$ cat src/rtl/joy_pkg.sv
// Shared constants for the joystick front end: line order within a
// port, lines per port, and the debounce counter width helper.
package joy_pkg;

  localparam int JOY_FIRE  = 0;
  localparam int JOY_LEFT  = 1;
  localparam int JOY_RIGHT = 2;
  localparam int JOY_DOWN  = 3;
  localparam int JOY_UP    = 4;
  localparam int JOY_LINES = 5;

  // Width needed to count 0..n-1, never narrower than one bit.
  function automatic int cnt_width(input int n);
    return (n <= 2) ? 1 : $clog2(n);
  endfunction

endpackage

$ cat src/rtl/joy_debounce.sv
// One joystick line: synchroniser, polarity normalisation and debouncer.
// Ports: clk, rst_n, pin (raw level), pressed (debounced, 1 = pressed).
module joy_debounce
  import joy_pkg::*;
#(
  parameter int SYNC_STAGES     = 2,
  parameter int DEBOUNCE_CYCLES = 65536,
  parameter bit ACTIVE_LOW_IN   = 1'b1
) (
  input  logic clk,
  input  logic rst_n,
  input  logic pin,
  output logic pressed
);

  localparam int CW = cnt_width(DEBOUNCE_CYCLES);
  localparam logic REL = ACTIVE_LOW_IN;
  localparam logic [CW-1:0] LAST = CW'(DEBOUNCE_CYCLES - 1);

  logic [SYNC_STAGES-1:0] sync;
  logic [CW-1:0]          cnt;
  logic                   synced;

  always_ff @(posedge clk or negedge rst_n) begin
    if (!rst_n) sync <= {SYNC_STAGES{REL}};
    else        sync <= {sync[SYNC_STAGES-2:0], pin};
  end

  assign synced = sync[SYNC_STAGES-1] ^ REL;

  // A new level is accepted only after DEBOUNCE_CYCLES consecutive
  // cycles of disagreement with the stable state.
  always_ff @(posedge clk or negedge rst_n) begin
    if (!rst_n) begin
      cnt     <= '0;
      pressed <= 1'b0;
    end else if (synced == pressed) begin
      cnt <= '0;
    end else if (cnt == LAST) begin
      pressed <= synced;
      cnt     <= '0;
    end else begin
      cnt <= cnt + CW'(1);
    end
  end

endmodule

$ cat src/rtl/joystick_ports.sv
// Atari-style joystick front end: per-line debounce, per-port SOCD and
// optional autofire (macro JOYSTICK_AUTOFIRE_EN), port swap, registered out.
// Ports: clk, rst_n, pin_in, port_swap, autofire_sel -> joy_out,
// change_strobe, change_port.
module joystick_ports
  import joy_pkg::*;
#(
  parameter int NUM_PORTS       = 2,
  parameter int SYNC_STAGES     = 2,
  parameter int DEBOUNCE_CYCLES = 65536,
  parameter bit ACTIVE_LOW_IN   = 1'b1,
  parameter bit SOCD_NEUTRAL    = 1'b1,
  parameter int AUTOFIRE_PERIOD = 2000000
) (
  input  logic                           clk,
  input  logic                           rst_n,
  input  logic [NUM_PORTS*JOY_LINES-1:0] pin_in,
  input  logic                           port_swap,
  input  logic [NUM_PORTS-1:0]           autofire_sel,
  output logic [NUM_PORTS*JOY_LINES-1:0] joy_out,
  output logic                           change_strobe,
  output logic [1:0]                     change_port
);

  localparam int W = NUM_PORTS * JOY_LINES;

  logic [W-1:0] stable;
  logic [W-1:0] socd;
  logic [W-1:0] fired;
  logic [W-1:0] muxed;
  logic [W-1:0] diff;
  logic [1:0]   low;

  for (genvar g = 0; g < W; g++) begin : g_line
    joy_debounce #(
      .SYNC_STAGES    (SYNC_STAGES),
      .DEBOUNCE_CYCLES(DEBOUNCE_CYCLES),
      .ACTIVE_LOW_IN  (ACTIVE_LOW_IN)
    ) u_db (
      .clk    (clk),
      .rst_n  (rst_n),
      .pin    (pin_in[g]),
      .pressed(stable[g])
    );
  end

  always_comb begin
    socd = stable;
    if (SOCD_NEUTRAL) begin
      for (int p = 0; p < NUM_PORTS; p++) begin
        if (stable[p*JOY_LINES+JOY_LEFT] &&
            stable[p*JOY_LINES+JOY_RIGHT]) begin
          socd[p*JOY_LINES+JOY_LEFT]  = 1'b0;
          socd[p*JOY_LINES+JOY_RIGHT] = 1'b0;
        end
        if (stable[p*JOY_LINES+JOY_UP] &&
            stable[p*JOY_LINES+JOY_DOWN]) begin
          socd[p*JOY_LINES+JOY_UP]   = 1'b0;
          socd[p*JOY_LINES+JOY_DOWN] = 1'b0;
        end
      end
    end
  end

`ifdef JOYSTICK_AUTOFIRE_EN
  localparam int AW = cnt_width(AUTOFIRE_PERIOD);
  localparam logic [AW-1:0] AF_LAST = AW'(AUTOFIRE_PERIOD - 1);

  logic [AW-1:0] af_cnt;
  logic          phase;

  // Free-running; releasing fire does not restart the phase.
  always_ff @(posedge clk or negedge rst_n) begin
    if (!rst_n) begin
      af_cnt <= '0;
      phase  <= 1'b0;
    end else if (af_cnt == AF_LAST) begin
      af_cnt <= '0;
      phase  <= ~phase;
    end else begin
      af_cnt <= af_cnt + AW'(1);
    end
  end

  always_comb begin
    fired = socd;
    for (int p = 0; p < NUM_PORTS; p++) begin
      if (autofire_sel[p] && socd[p*JOY_LINES+JOY_FIRE])
        fired[p*JOY_LINES+JOY_FIRE] = phase;
    end
  end
`else
  logic unused_sel;
  assign unused_sel = ^autofire_sel;
  assign fired      = socd;
`endif

  if (NUM_PORTS > 1) begin : g_swap
    always_comb begin
      muxed = fired;
      if (port_swap) begin
        muxed[0 +: JOY_LINES]         = fired[JOY_LINES +: JOY_LINES];
        muxed[JOY_LINES +: JOY_LINES] = fired[0 +: JOY_LINES];
      end
    end
  end else begin : g_noswap
    logic unused_swap;
    assign unused_swap = port_swap;
    assign muxed       = fired;
  end

  assign diff = muxed ^ joy_out;

  // Scan downward so the lowest changed port wins.
  always_comb begin
    low = 2'd0;
    for (int p = NUM_PORTS - 1; p >= 0; p--) begin
      if (|diff[p*JOY_LINES +: JOY_LINES]) low = 2'(p);
    end
  end

  always_ff @(posedge clk or negedge rst_n) begin
    if (!rst_n) begin
      joy_out       <= '0;
      change_strobe <= 1'b0;
      change_port   <= 2'd0;
    end else begin
      joy_out       <= muxed;
      change_strobe <= |diff;
      if (|diff) change_port <= low;
    end
  end

endmodule

$ cat config.mk
export PLATFORM = ihp-sg13g2
export DESIGN_NAME = joystick_ports
export DESIGN_NICKNAME = d
export VERILOG_FILES = /design/src/rtl/joy_pkg.sv /design/src/rtl/joy_debounce.sv /design/src/rtl/joystick_ports.sv
export SDC_FILE = /design/constraint.sdc
export NUM_CORES = 1
export LEC_CHECK = 0
export BUFFER_PORTS_ARGS = -buffer_cell sg13g2_buf_1
export CORE_ASPECT_RATIO = 1.75
export CORE_MARGIN = 24
export CORE_UTILIZATION = 60
export DETAILED_ROUTE_END_ITERATION = 16
export PLACE_DENSITY_LB_ADDON = 0.3
export SYNTH_ARGS = -nofsm -noshare
export SYNTH_HDL_FRONTEND = slang
export SYNTH_SLANG_ARGS = --single-unit
$ cat constraint.sdc
create_clock -name clk -period 2.14 [get_ports clk]
set_input_delay 0.214 -clock clk [delete_from_list [all_inputs] [get_ports clk]]
set_output_delay 0.214 -clock clk [all_outputs]
set_load 0.005 [all_outputs]
# ---- After elaboration in Yosys (flattened, before gate mapping)
# Index checks and enable logic that the tools add are counted.
dict set report totals {
  input_bits 15
  reg_bits 203
  word_cells 128
  out_inout_bits 13
}
dict set report classes {
  n_bitwise 21
  muxes 27
  n_eq_ne 20
  n_reduce_logical 17
  n_addsub 10
}
# cell count
set ops {}
lappend ops {{16-bit 2-to-1 mux} 20}
lappend ops {{16-bit by 1-bit adder with 16-bit output, second input constant} 10}
lappend ops {{16-bit == test, second input constant} 10}
lappend ops {{1-bit inverter} 20}
lappend ops {{2-bit AND reduction} 10}
lappend ops {{1-bit == test} 10}
lappend ops {{10-bit 2-to-1 mux} 1}
lappend ops {{2-bit 2-to-1 mux} 5}
lappend ops {{10-bit OR reduction} 1}
lappend ops {{5-bit OR reduction} 2}
lappend ops {{10-bit bitwise XOR} 1}
lappend ops {{1-bit logical AND} 4}
lappend ops {{1-bit 2-to-1 mux} 1}

# ---- Depth between registers and ports, before layout
# Gate-level depths: netlist of run 1.
dict set report depth {
  depth_word 7
  ltp_mapped 7
  depth_no_buf 5
}

# ---- By module
# Synthesis of run 1 repeated with hierarchy kept, for this count alone.
dict set report unflattened {
  hier_cells 863
  area_unflattened_um2 16830.4
}
# module instances seq_area_each_um2 cells_each area_per_inst_um2
set by_module_without_submodules {}
lappend by_module_without_submodules {joy_debounce 10 930.8 80 1562.2}
lappend by_module_without_submodules {joystick_ports 1 587.9 63 1208.4}

# ---- Least setup slack after synthesis of run 1
# Ideal clock, no wire load.
dict set report synth_timing {
  kind {reg-to-reg}
  from {register g_line[9].u_db.cnt[0]}
  to {register g_line[9].u_db.pressed}
  period_less_slack_ns 1.215
  n_path_buf 2
  t_arrival_ns 1.097
  setup_ns 0.118
  required_time_ns 2.022
  path_stages_with_launch 8
  slack_ns 0.925
  cell_sequence {dfrbpq_1 and4_1 buf_2 and4_1 buf_8 nand4_1 or2_1 mux2_1}
}
dict set report synth_between {
  elab_chain_cells 2
}
# element line
set synth_lines {}
lappend synth_lines {{start, declared} joy_debounce.sv:21} ;# logic [CW-1:0] cnt;
lappend synth_lines {{start signal, assigned} joy_debounce.sv:43} ;# cnt <= cnt + CW'(1);
lappend synth_lines {{16-bit == test} joy_debounce.sv:39} ;# end else if (cnt == LAST) begin
lappend synth_lines {{2-bit AND reduction (no line)} -}
lappend synth_lines {{end signal, assigned} joy_debounce.sv:40} ;# pressed <= synced;
lappend synth_lines {{end, declared} joy_debounce.sv:13} ;# output logic pressed
# No other way between the ends.
# A chain may end at the register's enable or synchronous reset.

# ---- Final worst setup path of run 1
# Same ends and word-level chain as after synthesis.

==> results.toml, run 1 <==
[placement]
dp_hpwl_um = 16300
dp.cells = 898
place_congestion = 0.487
io_buffers = 24

[sta]
drv_slew = 0
tns_ns = 0
rsz0062_at_grt = "false"
hold_violations = 0
worst_slew_pin_slew_ns = 0.317
drv_fanout = 0
fmax_ghz = 0.707
period_share_pct = 66.1
fin_crit_ns = 1.41
finClkSkew_ns = 0.00848
finalSetupViolCount = 0
relSlewSlack_pct = 87.4

[synthesis]
synth.distinct_cells = 27
synth_nets = 853
ys_warn_count = 1
synth_top_area_share_pct = 60.2
synth.area.top_cells = "dfrbpq_1 (60%), nor2_1 (8.3%), xor2_1 (7.5%)"
yosys_most_used_dff = "dfrbpq_1"
synth-seq-area-share_pct = 60.2
syn_inst = 838
synth_area_um2 = 16400
yosys_register_bits = 202
syn_area_per_cell_um2 = 19.6
synth_top_area_cell = "dfrbpq_1"

[run]
drv_cap = 0

[cts]
hold_buffers = 0
worstSkewPairLatency_ns = 0.29
clk_pin_slew_worst_paths_ns = 0.03
clock_path_buffers = 3
htreeDepth = 2
cts_num_sinks = 202
cts_resized = 0
cts_root_buffer = "buf_8"
numCtsBuffers = 31
cts_tree = "done"
cts_setup_buffers = 0

[power]
power_leakage_uw = 0.654
p_per_area_nw_per_um2 = 466
power_frac_seq_pct = 61.1
switching_share_pct = 13.7
p_clk_share_pct = 37.1
p_switching_uw = 1170
intPower_uw = 7350
peakVddDrop_mv = 8.26
pwr-share-comb_pct = 1.8

[floorplan]
ios = 28
core-area_um2 = 26900
n_tap_cell = 0
fp.dieW_um = 173
start_util_pct = 61.2
fp.dieH_um = 267
die_area_um2 = 46200
core.rowCount = 57

[critical_path]
crit_path_end = "g_line[9].u_db.pressed$_DFFE_PN0P_"
r2r-start = "g_line[9].u_db.cnt[0]$_DFF_PN0_"
reg2regPathDepth = 6
critPathCaptureType = "flip-flop"
cp_data_arrival_time_ns = 1.59
required_ns = 2.32
cp-start-kind = "flip-flop"
rrSetupSlack_ns = 0.73
crit_path_max_fanout = 7
setup.worst_path.start = "g_line[9].u_db.cnt[0]$_DFF_PN0_"
critPathKind = "flip-flop to flip-flop"
rr_endpoint = "g_line[9].u_db.pressed$_DFFE_PN0P_"

[finish]
stdcell_count = 932
nets = 946
final_common_cell = "dfrbpq_1"
drive_gt1_share_pct = 5.36
area_delta_synth_final_pct = 11.2
antenna_cells = 0
final_cell_mix = "dfrbpq_1 (202), nor2_1 (188), xor2_1 (85)"

[routing]
routed_wl_um = 21900
drtPass1Iterations = 4
drc_errors = 0
wl_per_cell_um = 23.5
postRouteAntennaNets = 0
drtIter0Drc = 324
vias = 5621
via_per_inst = 6.03

[global_routing]
grt_first_pass_wirelength_um = 37100
antenna_found_initial = 0
grt_max_degree = 9
grt_pass1_vias = 6016
gr-total-overflow = 0
grt.total_usage_pct = 6.44

[run_status]
status = "finished, final reports clean"

[hold_path]
hp-class = "input port to flip-flop"
[area by class of cell]
type                    count  area (um2)
fillers                  1169        8600
repair buffers             84         615
inverters                  38         207
flip-flops and latches    202        9900
tie cells                   1        7.26
multi-input cells         573        6130
clock buffers              34        1430
[Yosys cell counts, types with 8 or more instances]
library cell	n
and4_1	9
nor3_1	10
dfrbpq_1	202
nor2_1	188
buf_1	16
nand3_1	51
xnor2_1	83
or2_1	9
nand4_1	30
nand2_1	48
mux2_1	16
xor2_1	85
nor4_2	12
inv_1	38
nand2b_1	8
[state kept, by name, summed over array words and instances (netlist names)]
register,cells
change_port,1
change_strobe,1
g_line.u_db.cnt,160
g_line.u_db.pressed,10
g_line.u_db.sync,20
joy_out,10
[cells by family after synthesis]
kind of cell,share of synthesized area (%)
other cells,0.0441
buf+inv,2.49
simple gates,20.3
compound gates,0.386
mux,1.77
flops,60.2
xor+xnor,14.8
[per-stage QoR]
step,hold slack (ns),total power (uW),setup WS [ns],cell area (um2),util [%]
after floorplan,0.184,5310,0.925,16400,-
after global placement,0.185,5390,0.776,16900,62.7
after detailed placement,0.184,5400,0.736,16900,62.7
after CTS,0.00686,8560,0.725,18300,68.0
after global routing,0.00673,8700,0.596,18300,68.0
final,0.0263,8520,0.725,18300,68.0
[routing by layer]
layer   vias up  routed length, um  part of all wire [%]  track usage (%)
Metal5        -                  0                     0                0
Metal4        0                288                   1.3                0
Metal3       51               7740                    35             8.16
Metal2     2486              13800                    63             18.8
Metal1     3084                  -                     -                -
[critical path, stage by stage, from the launching register on]
cell and delay, ns:
dfrbpq_1 0.22, and4_1 0.23, and4_1 0.21, buf_1 0.16, nand4_1 0.20, or2_1 0.15
mux2_1 0.13
[power by group through the flow]
stage / Sequential [uW] / Clock, uW / Combinational, uW
2_1_floorplan: 5240 / 0 / 65.2
3_3_place_gp: 5240 / 0 / 142
6_report: 5210 / 3160 / 151
4_1_cts: 5210 / 3200 / 153
3_5_place_dp: 5250 / 0 / 152
5_1_grt: 5210 / 3320 / 171
[worst min-delay path by stage]
| stage | from | endpoint | slack (ns) | cells past startpoint |
|---|---|---|---|---|
| final | pin_in[9] | g_line[9].u_db.sync[0]$_DFF_PN1_ | 0.03 | 2 |
| after global routing | pin_in[9] | g_line[9].u_db.sync[0]$_DFF_PN1_ | 0.007 | 2 |
| after CTS | pin_in[9] | g_line[9].u_db.sync[0]$_DFF_PN1_ | 0.007 | 2 |
| after detailed placement | g_line[5].u_db.sync[0]$_DFF_PN1_ | g_line[5].u_db.sync[1]$_DFF_PN1_ | 0.18 | 0 |
| after global placement | g_line[6].u_db.sync[0]$_DFF_PN1_ | g_line[6].u_db.sync[1]$_DFF_PN1_ | 0.18 | 0 |
| after floorplan | g_line[0].u_db.sync[0]$_DFF_PN1_ | g_line[0].u_db.sync[1]$_DFF_PN1_ | 0.18 | 0 |
No activity file was read; power rests on OpenSTA's default activity.
==> run 2, diff against run 1 <==
--- a/config.mk
+++ b/config.mk
@@ -8,7 +8,7 @@
 export BUFFER_PORTS_ARGS = -buffer_cell sg13g2_buf_1
 export CORE_ASPECT_RATIO = 1.75
 export CORE_MARGIN = 24
-export CORE_UTILIZATION = 60
+export CORE_UTILIZATION = 55
 export DETAILED_ROUTE_END_ITERATION = 16
 export PLACE_DENSITY_LB_ADDON = 0.3
 export SYNTH_ARGS = -nofsm -noshare
==> constraint.sdc (replaced) <==
create_clock -name clk -period 1.2 [get_ports clk]
set_input_delay 0.12 -clock clk [delete_from_list [all_inputs] [get_ports clk]]
set_output_delay 0.12 -clock clk [all_outputs]
set_load 0.005 [all_outputs]
==> results.toml, run 2 (same netlist as run 1, synthesis figures left out) <==
[run]
drv_cap = 0

[run_status]
status = "finished, final reports clean"

[finish]
final_common_cell = "dfrbpq_1"
nFillCells = 1339
nets = 1008
reg_top3 = "g_line.u_db.cnt: 160 flops, g_line.u_db.sync: 20 flops"
largest_register_ffs = 160
drive_gt1_share_pct = 8.95
stdcell_count = 994
antenna_cells = 0
regMostFlops = "g_line.u_db.cnt"
area_delta_synth_final_pct = 15.6
final_cell_mix = "dfrbpq_1 (195), nor2_1 (188), buf_1 (108)"

[sta]
tns_ns = 0
worst_slew_pin_slew_ns = 0.367
relSlewSlack_pct = 85.4
finClkSkew_ns = 0.00388
fmax_ghz = 0.875
fin_crit_ns = 1.14
drv_slew = 0
period_share_pct = 95.3
drv_fanout = 0
finalSetupViolCount = 0
hold_violations = 0
rsz0062_at_grt = "true"

[routing]
dr_wl_metal4_um = 644
postRouteAntennaNets = 0
drtPass1Iterations = 4
routed_wl_um = 22600
via_per_inst = 5.92
vias = 5882
wl_metal2_um = 14000
drc_errors = 0
wl_metal3_um = 8010
wl_per_cell_um = 22.8
drtIter0Drc = 202

[critical_path]
critPathKind = "flip-flop to flip-flop"
crit_path_max_fanout = 4
required_ns = 1.36
cp_data_arrival_time_ns = 1.31
critPathCaptureType = "flip-flop"
cp-start-kind = "flip-flop"
reg2regPathDepth = 6

[floorplan]
start_util_pct = 56.5
fp.dieH_um = 277
fp.dieW_um = 179
ios = 28
n_tap_cell = 0
core-area_um2 = 29100
core.rowCount = 59
die_area_um2 = 49500

[placement]
place_congestion = 0.459
dp.cells = 932
dp_hpwl_um = 16600
io_buffers = 24

[global_routing]
grt_use_metal2_pct = 18.1
busiest_layer = "Metal2"
antenna_found_initial = 0
grt_first_pass_wirelength_um = 38000
grt.metal4_usage_pct = 0.116
gr-total-overflow = 0
grt_max_degree = 9
grt.total_usage_pct = 6.31
use_metal3_pct = 8.12
grt_pass1_vias = 6147

[hold_path]
hp-class = "input port to async pin"

[cts]
htreeDepth = 2
clk_pin_slew_worst_paths_ns = 0.03
worstSkewPairLatency_ns = 0.29
numCtsBuffers = 31
cts_num_sinks = 202
clock_path_buffers = 3
cts_root_buffer = "buf_8"
cts_tree = "done"

[power]
p_per_area_nw_per_um2 = 804
peakVddDrop_mv = 6.62
total_power_uw = 15300
power_leakage_uw = 0.754
## run 2: cell types whose count changed in the layout (fill, tap and decap cells not counted), moves of 4 or more
cell           delta
buf_4             +5
buf_1            +27
dlygate4sd3_1    +10
dfrbpq_1          -7
nor3_2            +4
buf_8             +4
dfrbpq_2          +7
buf_2            +16
nor3_1            -4
## run 2: critical path, stage by stage, from the launching register on
cell and delay (ns):
dfrbpq_2 0.19, nand4_1 0.11, buf_2 0.11, nor4_2 0.23, nand3_1 0.18, xor2_1 0.14, nor2_1 0.06
## run 2: area by class of cell
class	instances	area (um2)	share of cell area (%)
Tie cell	1	7.26	0.0382
Clock buffer	34	1430	7.54
Timing Repair Buffer	146	1290	6.77
Inverter	38	207	1.09
Multi-Input combinational cell	573	6170	32.4
Sequential cell	202	9910	52.1
## run 2: timing repair
action,CTS,global route
gates resized for setup,0,19
cloned,0,0
endpoints found under the setup margin,3,40
hold buffers,10,0
setup buffers,0,18
pin swaps,2,27
endpoints found under the hold margin,10,0
## run 2: where the power goes
group          switching [uW]  total, uW  internal [uW]
clock                    1880       5670           3790
sequential               52.6       9280           9230
combinational             198        326            128
total                    2130      15300          13100
## run 2: final timing paths
path,slack (ns),from,endpoint
setup reg to reg,0.06,g_line[4].u_db.cnt[2]$_DFF_PN0_,g_line[4].u_db.cnt[13]$_DFF_PN0_
min in group clk,0.19,g_line[4].u_db.sync[0]$_DFF_PN1_,g_line[4].u_db.sync[1]$_DFF_PN1_
hold / removal,0.15,rst_n,g_line[9].u_db.cnt[0]$_DFF_PN0_
hold reg to reg,0.19,g_line[4].u_db.sync[0]$_DFF_PN1_,g_line[4].u_db.sync[1]$_DFF_PN1_
setup / recovery,0.06,g_line[4].u_db.cnt[2]$_DFF_PN0_,g_line[4].u_db.cnt[13]$_DFF_PN0_
max in group asynchronous,0.65,rst_n,g_line[4].u_db.cnt[13]$_DFF_PN0_
## run 2: metal layers
layer | vias to the layer above | part of all wire, %
Metal3 | 78 | 35
Metal1 | 3206 | -
Metal5 | - | 0
Metal2 | 2598 | 62
Metal4 | 0 | 2.8
## run 2: metrics by stage
stage | area [um2] | utilization (%) | hold slack, ns | setup WS, ns
2_1_floorplan | 16400 | - | 0.171 | 0.0102
3_3_place_gp | 17200 | 59.0 | 0.184 | 0.0468
3_5_place_dp | 17200 | 59.0 | 0.186 | 0.00899
4_1_cts | 18800 | 64.5 | 0.141 | 0.00456
5_1_grt | 19000 | 65.3 | 0.141 | -0.0499
6_report | 19000 | 65.3 | 0.153 | 0.0567
==> run 3, diff against run 2 <==
--- a/config.mk
+++ b/config.mk
@@ -11,6 +11,7 @@
 export CORE_UTILIZATION = 55
 export DETAILED_ROUTE_END_ITERATION = 16
 export PLACE_DENSITY_LB_ADDON = 0.3
+export RECOVER_POWER = 100
 export SYNTH_ARGS = -nofsm -noshare
 export SYNTH_HDL_FRONTEND = slang
 export SYNTH_SLANG_ARGS = --single-unit
==> results.toml, run 3 (same netlist as run 1, synthesis figures left out) <==
[run_status]
status = "finished, final reports clean"

[cts]
clk_pin_slew_worst_paths_ns = 0.03
cts_root_buffer = "buf_8"
worstSkewPairLatency_ns = 0.29
clock_path_buffers = 3
cts_tree = "done"
cts_num_sinks = 202
numCtsBuffers = 31
htreeDepth = 2

[critical_path]
crit_path_frequent_cell = "nand4_1"
critPathKind = "flip-flop to flip-flop"
rr_endpoint = "g_line[3].u_db.cnt[14]$_DFF_PN0_"
cp_data_arrival_time_ns = 1.30
reg2regPathDepth = 6
crit_path_max_fanout = 4
required_ns = 1.36
cp_cell_sequence = "nand4_1, buf_1, nor4_2, nand4_1, xor2_1, nor2_1"
rrSetupSlack_ns = 0.05
crit_slowest_cell = "dfrbpq_1"
slowest_delay_ns = 0.22
r2r-start = "g_line[3].u_db.cnt[1]$_DFF_PN0_"
cp-start-kind = "flip-flop"
critPathCaptureType = "flip-flop"

[global_routing]
grt_first_pass_wirelength_um = 38000
antenna_found_initial = 0
grt_pass1_vias = 6147
grt.total_usage_pct = 6.31
grt_max_degree = 9
gr-total-overflow = 0

[sta]
relSlewSlack_pct = 87.3
hold_ws_ns = 0.192
fin_crit_ns = 1.15
finalSetupViolCount = 0
drv_fanout = 0
worst_slew_pin_slew_ns = 0.319
period_share_pct = 95.5
finClkSkew_ns = 0.00415
rsz0062_at_grt = "true"
fmax_ghz = 0.873
drv_slew = 0
hold_violations = 0
tns_ns = 0

[floorplan]
ios = 28
core-area_um2 = 29100
n_tap_cell = 0
start_util_pct = 56.5
die_area_um2 = 49500
fp.dieH_um = 277
fp.dieW_um = 179
core.rowCount = 59

[finish]
largest_register_ffs = 160
area_delta_synth_final_pct = 15.1
final_common_cell = "dfrbpq_1"
nFillCells = 1350
antenna_cells = 0
final_cell_mix = "dfrbpq_1 (195), nor2_1 (188), buf_1 (128)"
final_util_pct = 65.0
regMostFlops = "g_line.u_db.cnt"
nets = 1008
drive_gt1_share_pct = 6.84
reg_top3 = "g_line.u_db.cnt: 160 flops, g_line.u_db.sync: 20 flops"

[power]
peakVddDrop_mv = 6.55
p_per_area_nw_per_um2 = 807
total_power_uw = 15300
power_leakage_uw = 0.756

[placement]
dp_hpwl_um = 16600
io_buffers = 24
place_congestion = 0.459

[routing]
via_per_inst = 5.89
wl_per_cell_um = 22.8
routed_wl_um = 22700
drc_errors = 0
vias = 5857
drtIter0Drc = 193
drtPass1Iterations = 4
postRouteAntennaNets = 0

[hold_path]
hp-class = "input port to async pin"

[run]
drv_cap = 0
## run 3: cell types whose count changed in the layout (fill, tap and decap cells not counted)
| cell | before | now |
|---|---|---|
| and4_1 | 6 | 7 |
| and4_2 | 3 | 2 |
| buf_1 | 108 | 128 |
| buf_2 | 19 | 4 |
| buf_4 | 5 | 2 |
| buf_8 | 9 | 7 |
## run 3: timing repair
action | in CTS | in global routing
setup endpoints to repair | 3 | 40
hold buffers | 10 | 0
setup buffers | 0 | 18
pin swaps | 2 | 27
hold endpoints to repair | 10 | 0
gates resized for setup | 0 | 19
## run 3: routing by layer
| metal | up-vias | wire length [um] | GRT usage [%] |
|---|---|---|---|
| Metal5 | - | 0 | 0 |
| Metal3 | 73 | 7980 | 8.12 |
| Metal4 | 0 | 612 | 0.116 |
| Metal2 | 2578 | 14100 | 18.1 |
| Metal1 | 3206 | - | - |
## run 3: final cells by class
type | count | area, um2 | share of cell area [%]
clock buffers | 34 | 1430 | 7.57
inverters | 38 | 207 | 1.09
multi-input cells | 573 | 6160 | 32.6
flip-flops and latches | 202 | 9910 | 52.4
tie cells | 1 | 7.26 | 0.0384
repair buffers | 146 | 1200 | 6.37
## run 3: worst max-delay path by stage
| stage | start | endpoint | depth (start not counted) |
|---|---|---|---|
| CTS | g_line[5].u_db.cnt[0]$_DFF_PN0_ | g_line[5].u_db.cnt[13]$_DFF_PN0_ | 6 |
| finish | g_line[3].u_db.cnt[1]$_DFF_PN0_ | g_line[3].u_db.cnt[14]$_DFF_PN0_ | 6 |
| global route | g_line[4].u_db.cnt[7]$_DFF_PN0_ | g_line[4].u_db.cnt[14]$_DFF_PN0_ | 5 |
| global placement | port_swap | change_strobe$_DFF_PN0_ | 7 |
| floorplan | g_line[9].u_db.cnt[0]$_DFF_PN0_ | g_line[9].u_db.pressed$_DFFE_PN0P_ | 7 |
| detailed placement | g_line[2].u_db.cnt[2]$_DFF_PN0_ | g_line[2].u_db.cnt[14]$_DFF_PN0_ | 5 |
## run 3: where the power goes
part	switching [uW]	internal, uW	total (uW)
clock	1880	3790	5670
combinational	196	116	311
sequential	52.5	9230	9280
## run 3: per-stage QoR
stage          cells  cell area, um2  worst slack [ns]
2_1_floorplan    838           16400            0.0102
3_3_place_gp     932           17200            0.0468
3_5_place_dp     932           17200           0.00899
4_1_cts          976           18800           0.00456
5_1_grt          994           18900           -0.0499
6_report         994           18900            0.0544
## run 3: worst max-delay path: cells and delay by family (launching register included)
family	cells	cell delay, ns
simple gates	4	0.55
flops	1	0.22
buf+inv	1	0.12
xor+xnor	1	0.13
